===== config.mk =====
export PLATFORM = ihp-sg13g2
export DESIGN_NAME = cpu_sequencer
export DESIGN_NICKNAME = d
export VERILOG_FILES = /design/src/rtl/cpu_sequencer.sv
export SDC_FILE = /design/constraint.sdc
export NUM_CORES = 1
export LEC_CHECK = 0
export ABC_AREA = 1
export BUFFER_PORTS_ARGS = -buffer_cell sg13g2_buf_2
export CORE_ASPECT_RATIO = 0.9
export CORE_MARGIN = 25
export CORE_UTILIZATION = 41
export CTS_CLUSTER_SIZE = 8
export DETAILED_ROUTE_END_ITERATION = 10
export GPL_TIMING_DRIVEN = 0
export PLACE_DENSITY = 0.67
export SLEW_MARGIN = 25
export SYNTH_ARGS = -nofsm -noshare
export SYNTH_HDL_FRONTEND = slang
export SYNTH_SLANG_ARGS = --single-unit

===== constraint.sdc =====
create_clock -name clock -period 1.7 [get_ports clock]
set_clock_uncertainty 0.1 [all_clocks]
set_input_delay 0.085 -clock clock [delete_from_list [all_inputs] [get_ports clock]]
set_output_delay 0.085 -clock clock [all_outputs]
set_load 0.03 [all_outputs]

===== src/rtl/cpu_sequencer.sv =====
// Multi-cycle control sequencer: steps each instruction through fetch, decode,
// execute, memory and writeback, and drives datapath and data-cache strobes.
module cpu_sequencer #(
    parameter int unsigned MEM_TIMEOUT = 15
) (
    input  logic        clock,
    input  logic        reset_n,
    input  logic        run,
    input  logic        Branch,
    input  logic        Uncondbranch,
    input  logic        MemRead,
    input  logic        MemWrite,
    input  logic        RegWrite,
    input  logic        halt,
    input  logic        Zero,
    input  logic        mem_ready,
    output logic [2:0]  state,
    output logic        ir_load,
    output logic        mem_req,
    output logic        mem_we,
    output logic        reg_we,
    output logic        pc_write,
    output logic        pc_src,
    output logic        halted,
    output logic        mem_error,
    output logic [31:0] instr_count
);

    localparam int unsigned WAIT_W = (MEM_TIMEOUT > 1) ? $clog2(MEM_TIMEOUT) : 1;
    localparam int unsigned CNT_W  = 32;
    localparam logic [WAIT_W-1:0] WAIT_LAST = WAIT_W'(MEM_TIMEOUT - 1);

    typedef enum logic [2:0] {
        S_IDLE      = 3'd0,
        S_FETCH     = 3'd1,
        S_DECODE    = 3'd2,
        S_EXECUTE   = 3'd3,
        S_MEMORY    = 3'd4,
        S_WRITEBACK = 3'd5,
        S_HALT      = 3'd6,
        S_ERROR     = 3'd7
    } state_e;

    state_e              state_q, state_d;
    logic                br_q, br_d, ub_q, ub_d, mr_q, mr_d, mw_q, mw_d, rw_q, rw_d;
    logic                taken_q, taken_d;
    logic [WAIT_W-1:0]   wait_q, wait_d;
    logic [CNT_W-1:0]    count_q, count_d;

    logic ir_load_q, ir_load_d, mem_req_q, mem_req_d, mem_we_q, mem_we_d;
    logic reg_we_q, reg_we_d, pc_write_q, pc_write_d, pc_src_q, pc_src_d;
    logic halted_q, halted_d, mem_error_q, mem_error_d;

    // Next-state logic; strobes are registered from the next state so they
    // line up with the state they belong to without any input-to-output path.
    always_comb begin
        state_d = state_q;
        br_d    = br_q;
        ub_d    = ub_q;
        mr_d    = mr_q;
        mw_d    = mw_q;
        rw_d    = rw_q;
        taken_d = taken_q;
        wait_d  = wait_q;
        count_d = count_q;

        case (state_q)
            S_IDLE: begin
                if (run) state_d = S_FETCH;
            end
            S_FETCH: begin
                state_d = S_DECODE;
            end
            S_DECODE: begin
                if (halt) begin
                    state_d = S_HALT;
                end else begin
                    br_d    = Branch;
                    ub_d    = Uncondbranch;
                    mr_d    = MemRead;
                    mw_d    = MemWrite;
                    rw_d    = RegWrite;
                    state_d = S_EXECUTE;
                end
            end
            S_EXECUTE: begin
                taken_d = ub_q | (br_q & Zero);
                wait_d  = '0;
                state_d = (mr_q | mw_q) ? S_MEMORY : S_WRITEBACK;
            end
            S_MEMORY: begin
                if (mem_ready) begin
                    state_d = S_WRITEBACK;
                end else if (wait_q == WAIT_LAST) begin
                    state_d = S_ERROR;
                end else begin
                    wait_d = wait_q + WAIT_W'(1);
                end
            end
            S_WRITEBACK: begin
                count_d = count_q + CNT_W'(1);
                state_d = run ? S_FETCH : S_IDLE;
            end
            S_HALT:  state_d = S_HALT;
            S_ERROR: state_d = S_ERROR;
            default: state_d = S_IDLE;
        endcase

        ir_load_d   = (state_d == S_FETCH);
        mem_req_d   = (state_d == S_MEMORY);
        mem_we_d    = (state_d == S_MEMORY) & mw_d;
        reg_we_d    = (state_d == S_WRITEBACK) & rw_d;
        pc_write_d  = (state_d == S_WRITEBACK);
        pc_src_d    = (state_d == S_WRITEBACK) & taken_d;
        halted_d    = (state_d == S_HALT);
        mem_error_d = (state_d == S_ERROR);
    end

    always_ff @(posedge clock or negedge reset_n) begin
        if (!reset_n) begin
            state_q     <= S_IDLE;
            br_q        <= 1'b0;
            ub_q        <= 1'b0;
            mr_q        <= 1'b0;
            mw_q        <= 1'b0;
            rw_q        <= 1'b0;
            taken_q     <= 1'b0;
            wait_q      <= '0;
            count_q     <= '0;
            ir_load_q   <= 1'b0;
            mem_req_q   <= 1'b0;
            mem_we_q    <= 1'b0;
            reg_we_q    <= 1'b0;
            pc_write_q  <= 1'b0;
            pc_src_q    <= 1'b0;
            halted_q    <= 1'b0;
            mem_error_q <= 1'b0;
        end else begin
            state_q     <= state_d;
            br_q        <= br_d;
            ub_q        <= ub_d;
            mr_q        <= mr_d;
            mw_q        <= mw_d;
            rw_q        <= rw_d;
            taken_q     <= taken_d;
            wait_q      <= wait_d;
            count_q     <= count_d;
            ir_load_q   <= ir_load_d;
            mem_req_q   <= mem_req_d;
            mem_we_q    <= mem_we_d;
            reg_we_q    <= reg_we_d;
            pc_write_q  <= pc_write_d;
            pc_src_q    <= pc_src_d;
            halted_q    <= halted_d;
            mem_error_q <= mem_error_d;
        end
    end

    assign state       = 3'(state_q);
    assign ir_load     = ir_load_q;
    assign mem_req     = mem_req_q;
    assign mem_we      = mem_we_q;
    assign reg_we      = reg_we_q;
    assign pc_write    = pc_write_q;
    assign pc_src      = pc_src_q;
    assign halted      = halted_q;
    assign mem_error   = mem_error_q;
    assign instr_count = count_q;

endmodule


==> out/qor.yml, run 1 <==
drv_cap: 0
finalHoldWorstSlack_ns: 0.0630
grt_pass1_vias: 1773
crit_required_ns: 1.72
power_frac_clock: 0.148
taps: 0
power.internal_mw: 2.56
peakVddDrop_v: 0.00558
finalMaxSlewViolations: 0
die_h_um: 145
avgViaCountPerCell: 5.36
place.gp.congestion: 0.494
grt_max_degree: 9
synth_warnings: 1
postSynthAreaPerCell_um2: 18.7
drt_iter0_drc: 70
io_buffers: 53
power_leakage_nw: 303
p_switching_mw: 0.838
hold_violations: 0
area_growth_pct: 23.9
drive_gt1_frac: 0.306
fin_crit_sh: 0.925
clockBufferDepth: 2
finalSetupViolCount: 0
ys_ff_latch: 53
grt_use_total: 0.0469
cts.clk_slew.worst_paths_ns: 0.06
cts_max_level: 3
period_minus_slack_ns: 1.57
largest_reg_flops: 32
clk_latency_ns: 0.24
synth_area_um2: 4090
tns_ns: 0
hpwl_mm: 5.63
fmax_mhz: 636
clock_sinks: 53
drv_fanout: 0
finalWirelength_mm: 7.52
drc: 0
ys_types: 23
wl_metal4_um: 40
rrSetupSlack_ns: 0.13
hold_path.class: "input pin to asynchronous set/reset pin"
core_um2: 9490
num_antenna_cells: 0
pwr-share-seq: 0.636
vias: 1682
max_slew.worst_pin.slew_ns: 0.243
critical_path_class: "register to register"
critPathMaxFanout: 6
fin_util: 0.534
root_buffer: "buf_4"
worst_setup_path_end_kind: "register"
fin_nets: 320
drt-pass1-iter-count: 4
drt-wirelength-per-cell_um: 24.0
antenna_found_initial: 0
fillers: 538
grt_overflow_total: 0
start_kind: "register"
wl_metal3_mm: 3.32
postRouteAntennaNets: 0
p_per_area_nw_per_um2: 670
cts_tree: "done"
wl_metal2_mm: 4.16
syn-num-nets: 230
rsz0062_at_grt: "yes"
rows: 24
pwr-share-comb: 0.215
cts_buffers: 9
pin_count: 54
start_util: 0.431
status: "complete, no violations"
switching_share: 0.246
synth.yosys.seq_area_share: 0.634
worst_slew_margin_rel: 0.903
dieArea_um2: 22500
grt_pass1_wl_mm: 11.7
die_w_um: 155
synthCells: 219
critPathArrivalTime_ns: 1.59
## routing by layer
| metal | up-vias | part of all wire | GRT usage |
|---|---|---|---|
| Metal1 | 921 | - | - |
| Metal2 | 747 | 0.55 | 0.112 |
| Metal3 | 14 | 0.44 | 0.0784 |
| Metal4 | 0 | 0.0053 | 0 |
| Metal5 | - | 0 | 0 |
## cells in the mapped netlist
library cell / number / area [um2]
a21oi_1: 14 / 127
a22oi_1: 1 / 10.8
and2_1: 5 / 45.4
and3_1: 1 / 12.7
buf_1: 1 / 7.26
dfrbpq_1: 53 / 2600
inv_1: 27 / 147
inv_4: 1 / 10.9
mux2_1: 4 / 72.6
nand2_1: 21 / 152
nand2_2: 3 / 32.7
nand2b_1: 1 / 9.07
nand3_1: 7 / 63.5
nand4_1: 1 / 10.9
nor2_1: 26 / 189
nor2_2: 2 / 21.8
nor2b_1: 12 / 109
nor2b_2: 1 / 12.7
nor3_1: 9 / 81.6
nor3_2: 2 / 32.7
o21ai_1: 8 / 72.6
xnor2_1: 10 / 145
xor2_1: 9 / 131
## power groups by stage
stage                     Combinational, mW  Clock (mW)  Sequential [mW]
after global routing                  0.815       0.572             2.18
after detailed placement              0.703           0             2.19
final                                 0.732       0.504             2.16
after floorplan                       0.319           0             2.32
after global placement                0.682           0             2.19
after CTS                             0.717       0.520             2.17
## kinds of logic after synthesis
group,share of synthesized area
and+or+nand+nor,0.189
DFF,0.634
buffers and inverters,0.0403
muxes,0.0177
AOI/OAI and AO/OA,0.0514
xor gates and xnor gates,0.0674
## cell usage in the layout (no fill, tap or decap), types with 3 or more instances in the layout
cell type,Yosys,routed
nor2b_1,12,10
buf_4,0,9
nand2_2,3,5
xor2_1,9,9
nor3_1,9,7
nor2b_2,1,3
xnor2_1,10,10
dfrbpq_1,53,38
buf_2,0,54
o21ai_1,8,8
nand3_1,7,7
a21oi_1,14,14
nor3_2,2,4
nand2_1,21,19
dlygate4sd3_1,0,7
buf_1,1,23
and2_1,5,5
inv_1,27,30
nor2_1,26,23
dfrbpq_2,0,15
mux2_1,4,4
nor2_2,2,5
## per-stage QoR
step,power (mW),std cells,setup WS (ns),area [um2]
3_5_place_dp,2.89,281,-0.262,4660
6_report,3.40,314,0.127,5070
5_1_grt,3.57,314,-0.0279,5070
2_1_floorplan,2.64,219,0.000424,4120
3_3_place_gp,2.87,272,-0.205,4600
4_1_cts,3.40,310,0.000219,5000
## worst max-delay path, cell delays in order, from the launching register on
cell      delay (ns)
dfrbpq_1        0.24
nand3_1         0.16
nor2_2          0.09
nand3_1         0.14
nor3_2          0.11
nand4_1         0.18
nor3_2          0.18
nand3_1         0.13
xnor2_1         0.12
## worst paths after layout
kind                                 start              end  cells past startpoint
max                        instr_count[11]  instr_count[31]                      8
min                                reset_n         state[0]                      2
max reg2reg                instr_count[11]  instr_count[31]                      8
min reg2reg                 instr_count[7]   instr_count[7]                      1
max in group asynchronous          reset_n  instr_count[27]                      4
min in group clock                    halt         state[2]                      3
## final cells by class
cell class / instances / area (um2) / area share
flip-flops and latches: 53 / 2620 / 0.517
plain buffers: 1 / 7.26 / 0.00143
inverters: 28 / 158 / 0.0311
repair buffers: 79 / 735 / 0.145
multi-input cells: 137 / 1370 / 0.270
clock buffers: 13 / 160 / 0.0315
clock inverters: 3 / 16.3 / 0.00322
## what timing repair did
action | 4_1_cts | 5_1_grt
hold buffers | 7 | 0
hold endpoints to repair | 8 | 0
setup endpoints to repair | 7 | 9
setup buffers | 6 | 4
gates resized for setup | 1 | 12
pin swaps | 6 | 6
gates cloned | 0 | 0
No activity file was read; power rests on OpenSTA's default activity.
==> run 2: changes to the inputs <==
--- a/config.mk
+++ b/config.mk
@@ -8,8 +8,8 @@
 export ABC_AREA = 1
 export BUFFER_PORTS_ARGS = -buffer_cell sg13g2_buf_2
 export CORE_ASPECT_RATIO = 0.9
-export CORE_MARGIN = 25
 export CORE_UTILIZATION = 41
+export CTS_BUF_LIST = sg13g2_buf_16
 export CTS_CLUSTER_SIZE = 8
 export DETAILED_ROUTE_END_ITERATION = 10
 export GPL_TIMING_DRIVEN = 0
==> out/qor.yml, run 2 (same netlist as run 1, synthesis figures left out) <==
status: "complete, no violations"
start_kind: "register"
hold_path.class: "input pin to register"
whs_path_depth: 2
critPathSlowestCell: "dfrbpq_2"
worst_slew_margin_rel: 0.901
max_slew.worst_pin.slew_ns: 0.248
fin_nets: 318
grt_use_total: 0.0549
cts.clk_slew.worst_paths_ns: 0.02
postRouteAntennaNets: 0
reg2reg_from: "state[1]"
critPathMaxStageDelay_ns: 0.19
critPathMaxFanout: 5
taps: 0
rrSetupSlack_ns: 0.1
final_cell_area_um2: 5250
core_um2: 9490
holdPathEnd: "ub_q"
area_growth_pct: 28.2
drt_iter0_drc: 98
avgViaCountPerCell: 5.21
drv_fanout: 0
hpwl_mm: 5.27
rr_worst_depth: 11
power_leakage_nw: 297
largest_reg_flops: 32
clockBufferDepth: 2
dieArea_um2: 18200
peakVddDrop_v: 0.00545
drc: 0
drt-pass1-iter-count: 4
clock_sinks: 53
reg2reg_to: "instr_count[31]"
grt_overflow_total: 0
fmax_mhz: 623
p_per_area_nw_per_um2: 768
drt-wirelength-per-cell_um: 22.1
cts_max_level: 3
dp_cells: 281
totalPowerFinal_mw: 4.03
rsz0062_at_grt: "yes"
die_w_um: 140
path_cells: "inv_4 > nand2_2 > nor2b_2 > nand2_2 > nor2_2 > nand3_1 > nor3_2 > nand4_1 > nor3_2 > nand3_1 > xnor2_1"
worst_setup_path_end_kind: "register"
placed_area_um2: 4660
io_buffers: 53
place.gp.congestion: 0.505
finalMaxSlewViolations: 0
critical_path_class: "register to register"
min_from: "Uncondbranch"
hold_violations: 0
layout.cells.non_filler: 312
pin_count: 54
rows: 24
fin_util: 0.553
fin_crit_sh: 0.944
finalSetupViolCount: 0
grt_pass1_vias: 1713
critPathArrivalTime_ns: 1.54
num_antenna_cells: 0
cts_buffers: 9
period_minus_slack_ns: 1.60
vias: 1624
root_buffer: "buf_16"
finalHoldWorstSlack_ns: 0.0161
die_h_um: 130
drv_cap: 0
final_cell_mix: "buf_2 (54), dfrbpq_1 (41), inv_1 (34)"
antenna_found_initial: 0
layout_commonest_cell: "buf_2"
finalWirelength_mm: 6.89
clk_latency_ns: 0.16
cts_tree: "done"
crit_required_ns: 1.64
start_util: 0.431
grt_pass1_wl_mm: 11.1
grt_max_degree: 9
drive_gt1_frac: 0.292
## run 2: where the power goes
group          switching, mW  total, mW  internal, mW
combinational          0.442      0.718         0.276
clock                  0.357       1.14         0.782
sequential             0.104       2.18          2.07
## run 2: final cells by class
| type | count | area [um2] |
|---|---|---|
| Clock buffer | 9 | 408 |
| Sequential cell | 53 | 2620 |
| Buffer | 1 | 7.26 |
| Timing Repair Buffer | 77 | 657 |
| Clock inverter | 7 | 38.1 |
| Inverter | 28 | 158 |
| Multi-Input combinational cell | 137 | 1360 |
| Fill cell | 533 | 4240 |
## run 2: worst max-delay path: cells and delay by family, from the launching register on
family | cells | cell delay (ns)
flip-flops | 1 | 0.19
AND/OR/NAND/NOR | 9 | 1.04
buffers and inverters | 1 | 0.04
XOR/XNOR | 1 | 0.12
## run 2: worst max-delay path by stage
stage                               start              end  slack, ns  cells past startpoint
after detailed placement         state[1]  instr_count[31]      -0.26                     11
final                            state[1]  instr_count[31]        0.1                     11
after floorplan            instr_count[8]  instr_count[31]     0.0004                     10
after global placement           state[1]  instr_count[31]      -0.21                     11
after global routing      instr_count[16]  instr_count[31]      -0.06                     10
after CTS                        state[1]  instr_count[31]     -0.007                     11
## run 2: stage by stage
stage          setup TNS (ns)  setup WS, ns
6_report                    0        0.0960
2_1_floorplan               0      0.000424
3_5_place_dp           -0.794        -0.261
3_3_place_gp           -0.548        -0.206
4_1_cts              -0.00700      -0.00700
5_1_grt                -0.121       -0.0643
## run 2: what timing repair did
item	CTS	global route
setup buffers	6	9
setup endpoints to repair	6	13
pin swaps	5	10
hold buffers	0	0
resized for setup	1	6
## run 2: per-layer routing
layer / vias to the layer above / part of all wire / global-route usage / routed length, um
Metal1: 916 / - / - / -
Metal2: 703 / 0.57 / 0.142 / 3920
Metal3: 5 / 0.43 / 0.0838 / 2950
Metal4: 0 / 0.0025 / 0 / 17
Metal5: - / 0 / 0 / 0
==> run 3: changes to the inputs <==
--- a/config.mk
+++ b/config.mk
@@ -6,14 +6,15 @@
 export NUM_CORES = 1
 export LEC_CHECK = 0
 export ABC_AREA = 1
+export ABC_CLOCK_PERIOD_IN_PS = 1700
 export BUFFER_PORTS_ARGS = -buffer_cell sg13g2_buf_2
 export CORE_ASPECT_RATIO = 0.9
-export CORE_UTILIZATION = 41
+export CORE_UTILIZATION = 48
 export CTS_BUF_LIST = sg13g2_buf_16
 export CTS_CLUSTER_SIZE = 8
 export DETAILED_ROUTE_END_ITERATION = 10
 export GPL_TIMING_DRIVEN = 0
-export PLACE_DENSITY = 0.67
+export PLACE_DENSITY = 0.88
 export SLEW_MARGIN = 25
 export SYNTH_ARGS = -nofsm -noshare
 export SYNTH_HDL_FRONTEND = slang
==> out/qor.yml, run 3 (same netlist as run 1, synthesis figures left out) <==
drv_cap: 0
cts_tree: "done"
cts_max_level: 3
rows: 22
crit_required_ns: 1.64
max_slew.worst_pin.slew_ns: 0.227
power_leakage_nw: 211
io_buffers: 53
drive_gt1_frac: 0.301
drc: 0
start_kind: "register"
area_growth_pct: 27.9
grt_max_degree: 9
worst_slew_margin_rel: 0.910
p_per_area_nw_per_um2: 771
cts_buffers: 9
finalMaxSlewViolations: 0
fin_nets: 315
peakVddDrop_v: 0.00449
wl_metal3_mm: 2.92
clk_latency_ns: 0.16
grt_use_total: 0.0606
largest_reg_flops: 32
critPathArrivalTime_ns: 1.51
grt_overflow_total: 0
clock_sinks: 53
period_minus_slack_ns: 1.57
antenna_found_initial: 0
status: "complete, no violations"
wl_metal4_um: 45
layout.cells.non_filler: 309
fillers: 404
grt_pass1_vias: 1688
taps: 0
drt_iter0_drc: 73
drv_fanout: 0
worst_setup_path_end_kind: "register"
grt_pass1_wl_mm: 10.9
fin_crit_sh: 0.923
finalSetupViolCount: 0
drt-pass1-iter-count: 4
die_h_um: 123
pre_cts_slack_ns: -0.248
start_util: 0.508
num_antenna_cells: 0
wl_metal2_mm: 3.99
die_w_um: 132
postRouteAntennaNets: 0
drt-wirelength-per-cell_um: 22.5
fin_ws_ns: 0.132
hold_path.class: "input pin to register"
final_cell_mix: "buf_2 (53), dfrbpq_1 (40), inv_1 (34)"
vias: 1630
fin_util: 0.649
pin_count: 54
root_buffer: "buf_16"
critical_path_class: "register to register"
dr.max_layer_used: "Metal4"
layout_commonest_cell: "buf_2"
hpwl_mm: 5.21
critPathMaxFanout: 5
finalWirelength_mm: 6.96
hold_violations: 0
fmax_mhz: 638
clockBufferDepth: 2
seqCellArea_um2: 2620
cts.clk_slew.worst_paths_ns: 0.02
core_um2: 8060
dieArea_um2: 16200
dp_cells: 281
multi_input_area_um2: 1370
place.gp.congestion: 0.495
avgViaCountPerCell: 5.28
run 3: worst paths after layout:
check                               startpoint         endpoint  slack (ns)  cells after the start
worst max-delay path                  state[1]  instr_count[30]        0.13                     12
worst min-delay path                    Branch             br_q        0.02                      2
worst max register to register        state[1]  instr_count[30]        0.13                     12
worst min register to register  instr_count[7]   instr_count[7]        0.18                      1
max in group asynchronous              reset_n         state[0]        0.86                      4
min in group asynchronous              reset_n  instr_count[23]        0.32                      3
run 3: metal layers:
layer   vias to the layer above  track usage
Metal5                        -            0
Metal1                      919            -
Metal4                        0            0
Metal3                       11       0.0935
Metal2                      700        0.156
run 3: through the flow:
step           TNS [ns]  hold slack [ns]  area (um2)  total power, mW
2_1_floorplan         0           0.0820        4120             2.64
3_3_place_gp     -0.453            0.173        4600             2.86
3_5_place_dp     -0.724            0.176        4660             2.89
4_1_cts               0          0.00496        5160             4.04
5_1_grt         -0.0527          0.00807        5240             4.20
6_report              0           0.0156        5240             4.03
run 3: layout make-up:
| type | instances | area share |
|---|---|---|
| Buffer | 1 | 0.00139 |
| Clock buffer | 9 | 0.0780 |
| Clock inverter | 7 | 0.00728 |
| Inverter | 28 | 0.0301 |
| Multi-Input combinational cell | 137 | 0.262 |
| Sequential cell | 53 | 0.500 |
| Timing Repair Buffer | 74 | 0.121 |
run 3: critical path, cell delays in order (launching register included):
cell and delay, ns:
dfrbpq_2 0.20, inv_4 0.04, nand2_2 0.05, nor2b_2 0.10, nand2_2 0.06, nor2_2 0.08
nand3_1 0.15, nor3_2 0.10, nand4_1 0.17, nor3_2 0.12, buf_1 0.13, a21oi_1 0.07
nor2b_1 0.05
run 3: what timing repair did:
| action | 4_1_cts | 5_1_grt |
|---|---|---|
| resized for setup | 2 | 8 |
| pin swaps | 4 | 7 |
| endpoints found under the setup margin | 6 | 11 |
| setup buffers | 6 | 7 |
| hold buffers | 0 | 0 |
run 3: report_power, final:
| group | switching [mW] | internal, mW |
|---|---|---|
| clock network | 0.354 | 0.781 |
| logic | 0.446 | 0.270 |
| registers | 0.110 | 2.07 |
| total | 0.910 | 3.12 |
